===== src/rtl/apb_pkg.sv =====
// Shared APB definitions for the master bridge and its neighbouring slave.
//   - apb_state_e : transfer phase encoding (IDLE=00, SETUP=01, ACCESS=10),
//                   identical to the slave so traces line up.
//   - APB_ADDR_W / APB_DATA_W : default bus widths.
//   - apb_rsp_t   : one completed-transfer response {rdata, err, timeout}.
package apb_pkg;

  localparam int APB_ADDR_W = 32;
  localparam int APB_DATA_W = 32;

  typedef enum logic [1:0] {
    IDLE   = 2'b00,
    SETUP  = 2'b01,
    ACCESS = 2'b10
  } apb_state_e;

  typedef struct packed {
    logic [APB_DATA_W-1:0] rdata;
    logic                  err;
    logic                  timeout;
  } apb_rsp_t;

endpackage


===== src/rtl/apb_master_bridge.sv =====
// APB master bridge: converts a valid/ready request stream into APB
// SETUP->ACCESS transfers and returns exactly one response per request.
// Only one transfer is ever in flight.
//
// Ports
//   PCLK, PRESETn                 clock, asynchronous active-low reset
//   req_valid/req_ready           request handshake
//   req_addr/req_write/req_wdata  request payload
//   rsp_valid/rsp_ready           response handshake
//   rsp_rdata/rsp_err/rsp_timeout response payload (rdata is 0 for writes)
//   PSEL/PENABLE/PADDR/PWRITE/PWDATA  APB requester outputs (all registered)
//   PRDATA/PREADY/PSLVERR         APB completer inputs
//
// Build option
//   APB_MASTER_TIMEOUT_EN : abort an ACCESS phase that sees no PREADY for
//   TIMEOUT_CYCLES cycles. Without it the bridge waits indefinitely and
//   rsp_timeout is tied low.
module apb_master_bridge
  import apb_pkg::*;
#(
  parameter int ADDR_W         = APB_ADDR_W,
  parameter int DATA_W         = APB_DATA_W,
  parameter int TIMEOUT_CYCLES = 16
) (
  input  logic              PCLK,
  input  logic              PRESETn,
  input  logic              req_valid,
  output logic              req_ready,
  input  logic [ADDR_W-1:0] req_addr,
  input  logic              req_write,
  input  logic [DATA_W-1:0] req_wdata,
  output logic              rsp_valid,
  input  logic              rsp_ready,
  output logic [DATA_W-1:0] rsp_rdata,
  output logic              rsp_err,
  output logic              rsp_timeout,
  output logic              PSEL,
  output logic              PENABLE,
  output logic [ADDR_W-1:0] PADDR,
  output logic              PWRITE,
  output logic [DATA_W-1:0] PWDATA,
  input  logic [DATA_W-1:0] PRDATA,
  input  logic              PREADY,
  input  logic              PSLVERR
);

  apb_state_e        state_q, state_d;
  logic              psel_q, psel_d;
  logic              penable_q, penable_d;
  logic              pwrite_q, pwrite_d;
  logic [ADDR_W-1:0] paddr_q, paddr_d;
  logic [DATA_W-1:0] pwdata_q, pwdata_d;
  logic              rsp_valid_q, rsp_valid_d;
  logic [DATA_W-1:0] rsp_rdata_q, rsp_rdata_d;
  logic              rsp_err_q, rsp_err_d;
  logic              accept;
  logic              timeout_hit;

  // Accept only when idle and the previous response has drained; this also
  // guarantees PSEL spends at least one cycle low between transfers.
  assign req_ready = (state_q == IDLE) && !rsp_valid_q;
  assign accept    = req_valid && req_ready;

`ifdef APB_MASTER_TIMEOUT_EN
  logic [7:0] tcnt_q, tcnt_d;
  logic       rsp_timeout_q, rsp_timeout_d;

  // tcnt_q holds the number of stalled ACCESS cycles already elapsed, so the
  // abort fires at the end of the TIMEOUT_CYCLES-th stalled cycle.
  assign timeout_hit = (state_q == ACCESS) && !PREADY &&
                       (tcnt_q >= 8'(TIMEOUT_CYCLES - 1));
  assign rsp_timeout = rsp_timeout_q;

  always_comb begin
    tcnt_d        = tcnt_q;
    rsp_timeout_d = rsp_timeout_q;
    if (state_q == SETUP) begin
      tcnt_d = '0;
    end else if ((state_q == ACCESS) && !PREADY && !timeout_hit) begin
      tcnt_d = tcnt_q + 8'd1;
    end
    // PREADY in the abort cycle means a normal completion.
    if ((state_q == ACCESS) && (PREADY || timeout_hit)) begin
      rsp_timeout_d = !PREADY;
    end
  end

  always_ff @(posedge PCLK or negedge PRESETn) begin
    if (!PRESETn) begin
      tcnt_q        <= '0;
      rsp_timeout_q <= 1'b0;
    end else begin
      tcnt_q        <= tcnt_d;
      rsp_timeout_q <= rsp_timeout_d;
    end
  end
`else
  assign timeout_hit = 1'b0;
  assign rsp_timeout = 1'b0;
`endif

  // State register
  always_ff @(posedge PCLK or negedge PRESETn) begin
    if (!PRESETn) begin
      state_q <= IDLE;
    end else begin
      state_q <= state_d;
    end
  end

  // Next-state logic; PREADY is looked at only in ACCESS
  always_comb begin
    state_d = state_q;
    unique case (state_q)
      IDLE:    if (accept) state_d = SETUP;
      SETUP:   state_d = ACCESS;
      ACCESS:  if (PREADY || timeout_hit) state_d = IDLE;
      default: state_d = IDLE;
    endcase
  end

  // Output / datapath next values
  always_comb begin
    psel_d      = psel_q;
    penable_d   = penable_q;
    pwrite_d    = pwrite_q;
    paddr_d     = paddr_q;
    pwdata_d    = pwdata_q;
    rsp_valid_d = rsp_valid_q;
    rsp_rdata_d = rsp_rdata_q;
    rsp_err_d   = rsp_err_q;

    if (rsp_valid_q && rsp_ready) begin
      rsp_valid_d = 1'b0;
    end

    unique case (state_q)
      IDLE: begin
        if (accept) begin
          paddr_d   = req_addr;
          pwrite_d  = req_write;
          pwdata_d  = req_wdata;
          psel_d    = 1'b1;
          penable_d = 1'b0;
        end
      end
      SETUP: begin
        penable_d = 1'b1;
      end
      ACCESS: begin
        if (PREADY || timeout_hit) begin
          psel_d      = 1'b0;
          penable_d   = 1'b0;
          rsp_valid_d = 1'b1;
          // A timeout reports an error with zero data.
          rsp_err_d   = PREADY ? PSLVERR : 1'b1;
          rsp_rdata_d = (PREADY && !pwrite_q) ? PRDATA : '0;
        end
      end
      default: ;
    endcase
  end

  // Registered outputs
  always_ff @(posedge PCLK or negedge PRESETn) begin
    if (!PRESETn) begin
      psel_q      <= 1'b0;
      penable_q   <= 1'b0;
      pwrite_q    <= 1'b0;
      paddr_q     <= '0;
      pwdata_q    <= '0;
      rsp_valid_q <= 1'b0;
      rsp_rdata_q <= '0;
      rsp_err_q   <= 1'b0;
    end else begin
      psel_q      <= psel_d;
      penable_q   <= penable_d;
      pwrite_q    <= pwrite_d;
      paddr_q     <= paddr_d;
      pwdata_q    <= pwdata_d;
      rsp_valid_q <= rsp_valid_d;
      rsp_rdata_q <= rsp_rdata_d;
      rsp_err_q   <= rsp_err_d;
    end
  end

  assign PSEL      = psel_q;
  assign PENABLE   = penable_q;
  assign PWRITE    = pwrite_q;
  assign PADDR     = paddr_q;
  assign PWDATA    = pwdata_q;
  assign rsp_valid = rsp_valid_q;
  assign rsp_rdata = rsp_rdata_q;
  assign rsp_err   = rsp_err_q;

endmodule


===== config.mk =====
export PLATFORM = ihp-sg13g2
export DESIGN_NAME = apb_master_bridge
export DESIGN_NICKNAME = d
export VERILOG_FILES = /design/src/rtl/apb_pkg.sv /design/src/rtl/apb_master_bridge.sv
export SDC_FILE = /design/constraint.sdc
export NUM_CORES = 1
export LEC_CHECK = 0
export ABC_CLOCK_PERIOD_IN_PS = 850
export BUFFER_PORTS_ARGS = -buffer_cell sg13g2_buf_2
export CAP_MARGIN = 20
export CORE_UTILIZATION = 42
export CTS_CLUSTER_SIZE = 4
export DETAILED_ROUTE_END_ITERATION = 6
export HOLD_SLACK_MARGIN = 0.02
export PLACE_DENSITY = 0.88
export SYNTH_ARGS = -nofsm -noshare
export SYNTH_HDL_FRONTEND = slang
export SYNTH_SLANG_ARGS = --single-unit
export TNS_END_PERCENT = 20

===== constraint.sdc =====
create_clock -name PCLK -period 0.85 [get_ports PCLK]
set_input_delay 0.085 -clock PCLK [delete_from_list [all_inputs] [get_ports PCLK]]
set_output_delay 0.085 -clock PCLK [all_outputs]
set_load 0.005 [all_outputs]

==> insert_results.sql, run 1 <==
INSERT INTO impl_metrics (metric_group, metric, value, unit) VALUES
('outcome', 'outcome', 'finished with violations', ''),
('outcome', 'failed_checks', 'max-fanout violations, negative setup slack', ''),
('floorplan', 'placeableCoreArea', '17700', 'um2'),
('pwr', 'fin_total_pwr', '0.0205', 'W'),
('clock_network', 'tritoncts', 'done', ''),
('route', 'routed_via_density', '5.46', ''),
('synthesis', 'post-synth-top-count-cell', 'sg13g2_dfrbpq_1', ''),
('sta', 'fin_ws', '-0.0908', 'ns'),
('clock_network', 'root_buffer', 'sg13g2_buf_4', ''),
('global_route', 'grt_start_max_net_pins', '17', ''),
('floorplan', 'fp.dieArea', '28600', 'um2'),
('synthesis', 'synth.cell_area', '7570', 'um2'),
('sta', 'worst_pin_slew', '0.190', 'ns'),
('synthesis', 'yosys.area.top_type_share', '66.7', '%'),
('setup_path', 'critical_path.most_common_cell', 'sg13g2_buf_16', ''),
('setup_path', 'startpoint_type', 'register', ''),
('global_route', 'grt_antenna_before_repair', '0', ''),
('synthesis', 'ys_ff_latch', '103', ''),
('global_route', 'first_global_vias', '3869', ''),
('route', 'drc', '0', ''),
('clock_network', 'htreeDepth', '4', ''),
('synthesis', 'synth_area_leader_cell', 'sg13g2_dfrbpq_1', ''),
('setup_path', 'timing.critical_path.arrival', '1.14', 'ns'),
('synthesis', 'yosysWarnings', '1', ''),
('finish', 'fin_nets', '780', ''),
('clock_network', 'maximum_clock_insertion_buffer_count', '2', ''),
('sta', 'final.setup.tns', '-2.42', 'ns'),
('global_route', 'grt_util_all_layers', '9.96', '%'),
('sta', 'final_critical_delay_including_setup_and_external_delays', '0.941', 'ns'),
('route', 'drt_pre_antenna_iters', '6', ''),
('finish', 'layout.core_utilization', '71.3', '%'),
('placement', 'hpwl', '14.3', 'mm'),
('route', 'post_dr_wirelength_cell', '31.6', 'um'),
('clock_network', 'tritoncts.num_buffers', '17', ''),
('finish', 'antenna_cells', '0', ''),
('pwr', 'leakagePower', '470', 'nW'),
('placement', 'placement.io_buffers', '204', ''),
('placement', 'post-place-ws', '-0.0645', 'ns'),
('synthesis', 'synth_flop_cell', 'sg13g2_dfrbpq_1', ''),
('sta', 'pins_over_their_fanout_limit', '1', ''),
('floorplan', 'dieWidth', '169', 'um'),
('clock_network', 'cts.sink_count', '103', ''),
('floorplan', 'floorplan.initialDensity', '42.7', '%'),
('synthesis', 'synth.net_count', '407', ''),
('route', 'drt_wl_total', '21.6', 'mm'),
('synthesis', 'synth.yosys.seq_area_share', '66.7', '%'),
('pwr', 'ir_worst_vdd', '30400', 'uV'),
('setup_path', 'critPathSlowestCell', 'sg13g2_dfrbpq_2', ''),
('sta', 'clock_skew', '0.00411', 'ns'),
('sta', 'whs', '0.281', 'ns'),
('sta', 'final_hold_viol_count', '0', ''),
('global_route', 'overflow', '0', ''),
('synthesis', 'count_of_different_cell_masters_after_synthesis', '17', ''),
('sta', 'max_freq', '1.06', 'GHz'),
('floorplan', 'std_cell_rows', '35', ''),
('synthesis', 'ys_top_cells_by_count', 'sg13g2_dfrbpq_1 (103), sg13g2_mux2_1 (66), sg13g2_o21ai_1 (36)', ''),
('setup_path', 'cp.required', '1.04', 'ns'),
('clock_network', 'clk_pin_slew', '0.04', 'ns'),
('synthesis', 'syn-instance-count', '304', ''),
('synthesis', 'synth_area_per_cell', '24.9', 'um2'),
('job', 'maxCapViolations', '0', ''),
('setup_path', 'max_stage_delay', '0.19', 'ns'),
('setup_path', 'cp_cell_sequence', 'buf_2 -> nand3b_1 -> buf_8 -> buf_16 -> buf_16 -> o21ai_1', ''),
('sta', 'slew-limit-headroom', '92.4', '%'),
('sta', 'setup_violations', '92', ''),
('setup_path', 'cp-end-kind', 'register', ''),
('sta', 'grt_setup_unrepaired', 'yes', ''),
('route', 'number_of_drc_markers_in_iteration_0', '254', ''),
('global_route', 'global_route_wire_length_before_repair', '31.1', 'mm'),
('min_path', 'holdCritPathClass', 'input pin to register', ''),
('synthesis', 'post_synth_main_area_contributors', 'sg13g2_dfrbpq_1 (67%), sg13g2_mux2_1 (16%), sg13g2_o21ai_1 (4.3%)', '');
state kept, by name, summed over array words and instances (netlist names):
signal	flops
rsp_valid	1
PWRITE	1
state_q	2
rsp_err	1
rsp_rdata	32
PSEL	1
PWDATA	32
PENABLE	1
PADDR	32
report_power, final:
group | internal [W] | switching (W)
combinational | 0.00452 | 0.00248
sequential | 0.00989 | 0.000943
clock | 0.00145 | 0.00118
worst max-delay path: cells and delay by family (launching register included):
kind                   cells  cell delay, ns
AOI/OAI and AO/OA          1            0.10
and+or+nand+nor            1            0.13
DFF                        1            0.19
buffers and inverters      4            0.38
through the flow:
stage,instances,instance area [um2]
floorplan,304,7570
global placement,549,9700
detailed placement,549,9700
CTS,681,12300
global route,684,12600
finish,684,12600
logic make-up after synthesis:
| family | share of synthesized area, % |
|---|---|
| flops | 66.7 |
| simple gates | 7.79 |
| mux | 15.8 |
| compound gates | 4.60 |
| buf+inv | 4.99 |
| other cells | 0.0959 |
path summary, 6_finish.rpt:
path / cells past startpoint / startpoint / slack (ns) / endpoint
min in group asynchronous: 2 / PRESETn / 0.39 / PADDR[13]
hold reg to reg: 2 / rsp_rdata[25] / 0.28 / rsp_rdata[25]
max in group asynchronous: 4 / PRESETn / 0.12 / PWDATA[27]
hold / removal: 3 / rsp_ready / 0.28 / rsp_valid
setup / recovery: 6 / state_q[1] / -0.09 / rsp_rdata[30]
setup reg to reg: 6 / state_q[1] / -0.09 / rsp_rdata[30]
layer usage:
metal   GRT usage (%)  part of all wire [%]  wire [um]
Metal2           29.4                    62      13400
Metal5              0                     0          0
Metal4          0.494                   3.7        804
Metal3           12.1                    34       7380
what timing repair did:
action	4_1_cts	5_1_grt
gates resized for setup	51	30
pin swaps	19	4
setup buffers	5	2
hold buffers	101	1
cloned	0	0
hold endpoints to repair	102	1
endpoints found under the setup margin	75	105
cell usage in the layout (no fill, tap or decap), types with 2 or more instances in the layout:
master	n
sg13g2_dlygate4sd3_1	102
sg13g2_nand3_1	2
sg13g2_buf_16	17
sg13g2_dfrbpq_2	4
sg13g2_mux2_1	66
sg13g2_inv_1	13
sg13g2_nand2_2	9
sg13g2_nand2_1	24
sg13g2_o21ai_1	36
sg13g2_nand2b_1	32
sg13g2_buf_8	29
sg13g2_dfrbpq_1	99
sg13g2_buf_1	18
sg13g2_buf_4	6
sg13g2_buf_2	219
area by class of cell:
type / count / area (um2)
Tie cell: 1 / 7.26
Clock buffer: 17 / 392
Clock inverter: 9 / 49.0
Fill cell: 680 / 5080
Timing Repair Buffer: 374 / 4930
Inverter: 5 / 29.0
Sequential cell: 103 / 5050
Multi-Input combinational cell: 175 / 2180
No activity file was read; power rests on OpenSTA's default activity.
==> inputs of run 2 (changes only) <==
--- a/config.mk
+++ b/config.mk
@@ -12,7 +12,7 @@
 export CTS_CLUSTER_SIZE = 4
 export DETAILED_ROUTE_END_ITERATION = 6
 export HOLD_SLACK_MARGIN = 0.02
-export PLACE_DENSITY = 0.88
+export PLACE_DENSITY = 0.76
 export SYNTH_ARGS = -nofsm -noshare
 export SYNTH_HDL_FRONTEND = slang
 export SYNTH_SLANG_ARGS = --single-unit
==> run 2 against run 1 <==
Against the previous run:
- non-clock buffer count increased by 4
- utilization fell by 2.7 points
- first-iteration DRC count is 42% lower
- sequential share of layout area up 1.6 points
- critical path type unchanged
- the run still ends with max-fanout violations, negative setup slack unresolved
- via count is 2.9% lower
- count of clock-buffer cells in the layout unchanged
==> insert_results.sql, run 2 (synthesis gave the netlist of run 1 again) <==
INSERT INTO impl_metrics (metric_group, metric, value, unit) VALUES
('floorplan', 'std_cell_rows', '35', ''),
('setup_path', 'cp-end-kind', 'register', ''),
('setup_path', 'crit-reg2reg-capture', 'PWDATA[8]', ''),
('sta', 'min_period_over_period', '107', '%'),
('sta', 'setup_violations', '59', ''),
('setup_path', 'path_max_fanout', '7', ''),
('finish', 'layout.core_utilization', '68.7', '%'),
('min_path', 'holdCritPathClass', 'input pin to async pin', ''),
('setup_path', 'path_class', 'register to register', ''),
('global_route', 'grt_start_max_net_pins', '17', ''),
('pwr', 'power.share.clock', '13.4', '%'),
('job', 'maxCapViolations', '0', ''),
('pwr', 'pwr-share-comb', '31.7', '%'),
('setup_path', 'timing.reg2reg.setup_slack', '-0.06', 'ns'),
('route', 'route.antenna.remaining_nets', '0', ''),
('clock_network', 'tritoncts.num_buffers', '17', ''),
('route', 'drt_wl_total', '20.3', 'mm'),
('sta', 'max_freq', '1.10', 'GHz'),
('setup_path', 'timing.critical_path.arrival', '1.12', 'ns'),
('clock_network', 'clk_pin_slew', '0.04', 'ns'),
('pwr', 'power.share.sequential', '54.9', '%'),
('sta', 'final_hold_viol_count', '0', ''),
('clock_network', 'cts.sink_count', '103', ''),
('sta', 'worst_pin_slew', '0.245', 'ns'),
('pwr', 'fin_total_pwr', '0.0196', 'W'),
('pwr', 'power.share.switching', '22.0', '%'),
('setup_path', 'startpoint_of_the_most_critical_register_to_register_path', 'state_q[0]', ''),
('finish', 'antenna_cells', '0', ''),
('setup_path', 'r2r_cells', '6', ''),
('sta', 'final_critical_delay_including_setup_and_external_delays', '0.910', 'ns'),
('finish', 'fin_nets', '784', ''),
('sta', 'report.final.slew_viol_count', '0', ''),
('route', 'post_dr_wirelength_cell', '29.6', 'um'),
('route', 'maxUsedRoutingLayer', 'Metal5', ''),
('floorplan', 'placeableCoreArea', '17700', 'um2'),
('route', 'drc', '0', ''),
('sta', 'clock_skew', '0.00317', 'ns'),
('global_route', 'first_global_vias', '3882', ''),
('global_route', 'global_route_wire_length_before_repair', '29.7', 'mm'),
('route', 'metal4_wl', '694', 'um'),
('setup_path', 'cp.required', '1.06', 'ns'),
('floorplan', 'floorplan.initialDensity', '42.7', '%'),
('pwr', 'leakagePower', '480', 'nW'),
('route', 'vias_after_detailed_routing', '3627', ''),
('outcome', 'failed_checks', 'max-fanout violations, negative setup slack', ''),
('floorplan', 'tap-cell-count', '0', ''),
('sta', 'whs', '0.108', 'ns'),
('clock_network', 'tritoncts', 'done', ''),
('sta', 'slew-limit-headroom', '90.2', '%'),
('floorplan', 'dieWidth', '169', 'um'),
('clock_network', 'clock_latency', '0.33', 'ns'),
('finish', 'syn2layout_area_growth', '60.8', '%'),
('pwr', 'switching_power', '0.00431', 'W'),
('outcome', 'outcome', 'finished with violations', ''),
('clock_network', 'maximum_clock_insertion_buffer_count', '2', ''),
('route', 'routed_via_density', '5.27', ''),
('sta', 'grt_setup_unrepaired', 'yes', ''),
('route', 'number_of_drc_markers_in_iteration_0', '148', ''),
('route', 'drt_pre_antenna_iters', '4', ''),
('floorplan', 'ioPinCount', '206', ''),
('clock_network', 'htreeDepth', '4', ''),
('setup_path', 'worstSetupStartpoint', 'state_q[0]', ''),
('placement', 'placement.io_buffers', '204', ''),
('finish', 'layout-drive-gt1-share', '39.5', '%'),
('setup_path', 'startpoint_type', 'register', ''),
('sta', 'final.setup.tns', '-1.58', 'ns'),
('setup_path', 'critPathCapture', 'PWDATA[8]', ''),
('sta', 'pins_over_their_fanout_limit', '1', ''),
('pwr', 'p_per_cell_area', '1610', 'nW/um2'),
('route', 'sum_of_routed_wire_segments_on_metal2', '11.8', 'mm'),
('route', 'metal3WireLength', '7.78', 'mm'),
('clock_network', 'root_buffer', 'sg13g2_buf_4', ''),
('pwr', 'ir_worst_vdd', '20900', 'uV'),
('global_route', 'grt_antenna_before_repair', '0', ''),
('placement', 'hpwl', '13.2', 'mm'),
('floorplan', 'die_h', '169', 'um'),
('finish', 'leading_cell_types_in_the_layout_fill_and_taps_excluded', 'sg13g2_buf_2 (217), sg13g2_dlygate4sd3_1 (102), sg13g2_dfrbpq_1 (99), sg13g2_mux2_1 (66), sg13g2_o21ai_1 (36)', ''),
('pwr', 'internal_power', '0.0153', 'W'),
('placement', 'routabilityCongestion', '0.568', ''),
('finish', 'most_common_library_cell_in_the_layout_ignoring_fill_and_taps', 'sg13g2_buf_2', ''),
('sta', 'fin_ws', '-0.0599', 'ns'),
('global_route', 'grt_util_all_layers', '9.50', '%'),
('global_route', 'overflow', '0', ''),
('floorplan', 'fp.dieArea', '28600', 'um2');
[run 2: cell count changes in the layout (fill, tap and decap cells not counted), sizes merged]
| cell | delta |
|---|---|
| buf | +4 |
[run 2: worst min path at each step]
stage,start,endpoint,cells after the start
global route,PRESETn,PADDR[9],2
global placement,rsp_ready,rsp_valid,2
finish,PRESETn,PADDR[9],2
floorplan,rsp_ready,rsp_valid,1
detailed placement,rsp_ready,rsp_valid,2
CTS,PRESETn,PADDR[7],2
[run 2: layout make-up]
type	instances	area, um2
fill	739	5550
sequential	103	5050
timing repair buffer	378	4490
multi-input combinational	175	2140
clock buffer	17	392
clock inverter	9	49.0
inverter	5	27.2
tie	1	7.26
[run 2: critical path, stage by stage, from the launching register on]
cell	delay (ns)
sg13g2_dfrbpq_2	0.19
sg13g2_nor2_2	0.07
sg13g2_nand3_1	0.12
sg13g2_buf_4	0.13
sg13g2_buf_16	0.08
sg13g2_buf_16	0.07
sg13g2_mux2_1	0.13
[run 2: what timing repair did]
action                                  in CTS  in global routing
gates resized for setup                     26                 20
setup buffers                                5                  6
hold buffers                               102                  0
endpoints found under the setup margin      87                102
endpoints found under the hold margin      103                  0
pin swaps                                    4                 15
[run 2: per-layer routing]
layer / vias to the layer above / GRT usage, %
Metal5: - / 0
Metal4: 2 / 0.350
Metal3: 89 / 13.3
Metal2: 1661 / 25.9
Metal1: 1875 / -
[run 2: stage by stage]
step / cell area [um2] / setup slack [ns] / instances
after floorplan: 7570 / 0.0120 / 304
after global placement: 9740 / -0.0406 / 547
after detailed placement: 9750 / -0.276 / 549
after CTS: 12000 / -0.0575 / 682
after global routing: 12200 / -0.100 / 688
final: 12200 / -0.0599 / 688
[run 2: power by group through the flow]
stage	registers (W)	clock network [W]	logic (W)
floorplan	0.0107	0	0.00272
global placement	0.0107	0	0.00529
detailed placement	0.0108	0	0.00540
CTS	0.0107	0.00269	0.00593
global route	0.0110	0.00286	0.00672
finish	0.0108	0.00262	0.00621
==> inputs of run 3 (changes only) <==
--- a/config.mk
+++ b/config.mk
@@ -8,11 +8,12 @@
 export ABC_CLOCK_PERIOD_IN_PS = 850
 export BUFFER_PORTS_ARGS = -buffer_cell sg13g2_buf_2
 export CAP_MARGIN = 20
-export CORE_UTILIZATION = 42
+export CORE_UTILIZATION = 43
 export CTS_CLUSTER_SIZE = 4
 export DETAILED_ROUTE_END_ITERATION = 6
 export HOLD_SLACK_MARGIN = 0.02
-export PLACE_DENSITY = 0.76
+export MAX_ROUTING_LAYER = Metal4
+export PLACE_DENSITY = 0.77
 export SYNTH_ARGS = -nofsm -noshare
 export SYNTH_HDL_FRONTEND = slang
 export SYNTH_SLANG_ARGS = --single-unit
==> run 3 against run 2 <==
Against the previous run:
- the flow still finishes with violations (max-fanout violations, negative setup slack)
- setup slack got worse by 0.067 ns
- utilization increased by 5.8 points
- sequential share of layout area is 1.6 points lower
- hold slack improved by 0.17 ns
- die area decreased by 1.8%
- via count grew 3.5%
- global-route usage up 4.4 points
- non-clock buffer count down 2
- largest power group unchanged
==> insert_results.sql, run 3 (synthesis gave the netlist of run 1 again) <==
INSERT INTO impl_metrics (metric_group, metric, value, unit) VALUES
('outcome', 'outcome', 'finished with violations', ''),
('outcome', 'failed_checks', 'max-fanout violations, negative setup slack', ''),
('clock_network', 'root_buffer', 'sg13g2_buf_4', ''),
('floorplan', 'ioPinCount', '206', ''),
('setup_path', 'startpoint_type', 'register', ''),
('clock_network', 'tritoncts.num_buffers', '17', ''),
('setup_path', 'cp.required', '1.07', 'ns'),
('placement', 'routabilityCongestion', '0.743', ''),
('setup_path', 'critical_path.most_common_cell', 'sg13g2_buf_8', ''),
('clock_network', 'clk_pin_slew', '0.04', 'ns'),
('sta', 'final_critical_delay_including_setup_and_external_delays', '0.977', 'ns'),
('clock_network', 'maximum_clock_insertion_buffer_count', '2', ''),
('clock_network', 'tritoncts', 'done', ''),
('route', 'vias_after_detailed_routing', '3753', ''),
('global_route', 'grt_util_all_layers', '13.9', '%'),
('setup_path', 'cp_cell_sequence', 'buf_1 -> nor2_2 -> nand3_1 -> buf_8 -> buf_16 -> buf_8 -> mux2_1', ''),
('floorplan', 'fp.dieArea', '28100', 'um2'),
('global_route', 'overflow', '0', ''),
('finish', 'fin_nets', '782', ''),
('sta', 'fin_ws', '-0.127', 'ns'),
('sta', 'whs', '0.278', 'ns'),
('route', 'drt_wl_total', '21.2', 'mm'),
('sta', 'max_freq', '1.02', 'GHz'),
('global_route', 'grt_antenna_before_repair', '0', ''),
('sta', 'min_period_over_period', '115', '%'),
('route', 'route.antenna.remaining_nets', '0', ''),
('finish', 'antenna_cells', '0', ''),
('pwr', 'ir_worst_vdd', '26400', 'uV'),
('route', 'routed_via_density', '5.47', ''),
('placement', 'placement.io_buffers', '204', ''),
('setup_path', 'path_class', 'register to register', ''),
('pwr', 'leakagePower', '427', 'nW'),
('global_route', 'global_route_wire_length_before_repair', '31.1', 'mm'),
('floorplan', 'tap-cell-count', '0', ''),
('clock_network', 'clock_latency', '0.34', 'ns'),
('setup_path', 'cpLargestDelayFamily', 'buffers and inverters', ''),
('route', 'drc', '0', ''),
('global_route', 'grt_start_max_net_pins', '17', ''),
('sta', 'report.final.slew_viol_count', '0', ''),
('job', 'maxCapViolations', '0', ''),
('floorplan', 'std_cell_rows', '34', ''),
('setup_path', 'timing.critical_path.arrival', '1.20', 'ns'),
('clock_network', 'htreeDepth', '4', ''),
('sta', 'grt_setup_unrepaired', 'yes', ''),
('sta', 'slew-limit-headroom', '91.3', '%'),
('sta', 'worst_pin_slew', '0.218', 'ns'),
('setup_path', 'critPathSlowestCell', 'sg13g2_dfrbpq_1', ''),
('floorplan', 'die_h', '168', 'um'),
('sta', 'clock_skew', '0.0108', 'ns'),
('sta', 'final_hold_viol_count', '0', ''),
('clock_network', 'cts.sink_count', '103', ''),
('route', 'number_of_drc_markers_in_iteration_0', '164', ''),
('floorplan', 'dieWidth', '168', 'um'),
('floorplan', 'floorplan.initialDensity', '44.6', '%'),
('route', 'post_dr_wirelength_cell', '30.9', 'um'),
('setup_path', 'buffer_and_inverter_count_on_the_worst_path', '4', ''),
('setup_path', 'path_max_fanout', '6', ''),
('setup_path', 'cp-end-kind', 'register', ''),
('min_path', 'holdCritPathClass', 'input pin to register', ''),
('placement', 'post-place-ws', '-0.0615', 'ns'),
('finish', 'n_fill_cell', '616', ''),
('sta', 'setup_violations', '99', ''),
('finish', 'most_common_library_cell_in_the_layout_ignoring_fill_and_taps', 'sg13g2_buf_2', ''),
('route', 'drt_pre_antenna_iters', '4', ''),
('floorplan', 'placeableCoreArea', '17000', 'um2'),
('finish', 'layout-drive-gt1-share', '41.1', '%'),
('finish', 'syn2layout_area_growth', '66.9', '%'),
('sta', 'pins_over_their_fanout_limit', '1', ''),
('global_route', 'first_global_vias', '3975', ''),
('setup_path', 'max_stage_delay', '0.18', 'ns'),
('finish', 'leading_cell_types_in_the_layout_fill_and_taps_excluded', 'sg13g2_buf_2 (216), sg13g2_dfrbpq_1 (103), sg13g2_dlygate4sd3_1 (102), sg13g2_mux2_1 (66), sg13g2_o21ai_1 (36)', ''),
('pwr', 'p_per_cell_area', '1610', 'nW/um2'),
('placement', 'hpwl', '13.9', 'mm');
## run 3: changes by cell type in the layout (fill, tap and decap cells not counted)
cell,change
sg13g2_dfrbpq_1,+4
sg13g2_nand2_1,-12
sg13g2_nand2_2,+12
sg13g2_buf_16,+13
sg13g2_buf_4,-12
sg13g2_buf_2,-1
sg13g2_buf_1,-4
sg13g2_dfrbpq_2,-4
sg13g2_buf_8,+2
## run 3: report_power, final
group	internal, W	switching (W)	total (W)
Combinational	0.00443	0.00250	0.00693
Sequential	0.00988	0.000916	0.0108
Clock	0.00145	0.00117	0.00262
Total	0.0158	0.00459	0.0204
## run 3: tightest hold or removal path, stage by stage
cell and delay [ns]:
sg13g2_dlygate4sd3_1 0.34, sg13g2_buf_2 0.07, sg13g2_o21ai_1 0.06
## run 3: final cells by class
class / instances / area [um2] / area share (%)
Sequential cell: 103 / 5050 / 40.0
Timing Repair Buffer: 376 / 4920 / 38.9
Multi-Input combinational cell: 175 / 2190 / 17.3
Clock buffer: 17 / 392 / 3.10
Clock inverter: 9 / 49.0 / 0.388
Inverter: 5 / 27.2 / 0.216
Tie cell: 1 / 7.26 / 0.0575
## run 3: worst paths after layout
kind                                    start             to  slack [ns]  cells past startpoint
worst max-delay path               state_q[0]      PADDR[28]       -0.13                      7
worst min-delay path                rsp_ready      rsp_valid        0.28                      3
worst max register to register     state_q[0]      PADDR[28]       -0.13                      7
worst min register to register  rsp_rdata[13]  rsp_rdata[13]        0.29                      2
max in group asynchronous             PRESETn     PWDATA[11]        0.12                      4
min in group asynchronous             PRESETn     PWDATA[23]        0.40                      2
## run 3: metal layers
layer / wire length, um / up-vias / global-route usage, % / share of wire [%]
Metal2: 12200 / 1793 / 27.3 / 58
Metal3: 8420 / 94 / 14.2 / 40
Metal5: 0 / - / - / 0
Metal4: 574 / 0 / 0.275 / 2.7
Metal1: - / 1866 / - / -
## run 3: metrics by stage
step / util (%) / area (um2) / power [W] / cells / TNS, ns
finish: 74.4 / 12600 / 0.0204 / 686 / -7.04
global route: 74.4 / 12600 / 0.0212 / 686 / -12.43
CTS: 73.0 / 12400 / 0.0199 / 680 / -2.93
detailed placement: 58.0 / 9840 / 0.0164 / 548 / -1.56
global placement: 58.0 / 9840 / 0.0162 / 548 / -1.25
floorplan: - / 7570 / 0.0134 / 304 / 0
## run 3: what timing repair did
item / CTS / global route
pin swaps: 31 / 5
hold buffers: 102 / 0
endpoints found under the hold margin: 102 / 0
gates resized for setup: 36 / 23
setup buffers: 4 / 6
endpoints found under the setup margin: 86 / 104
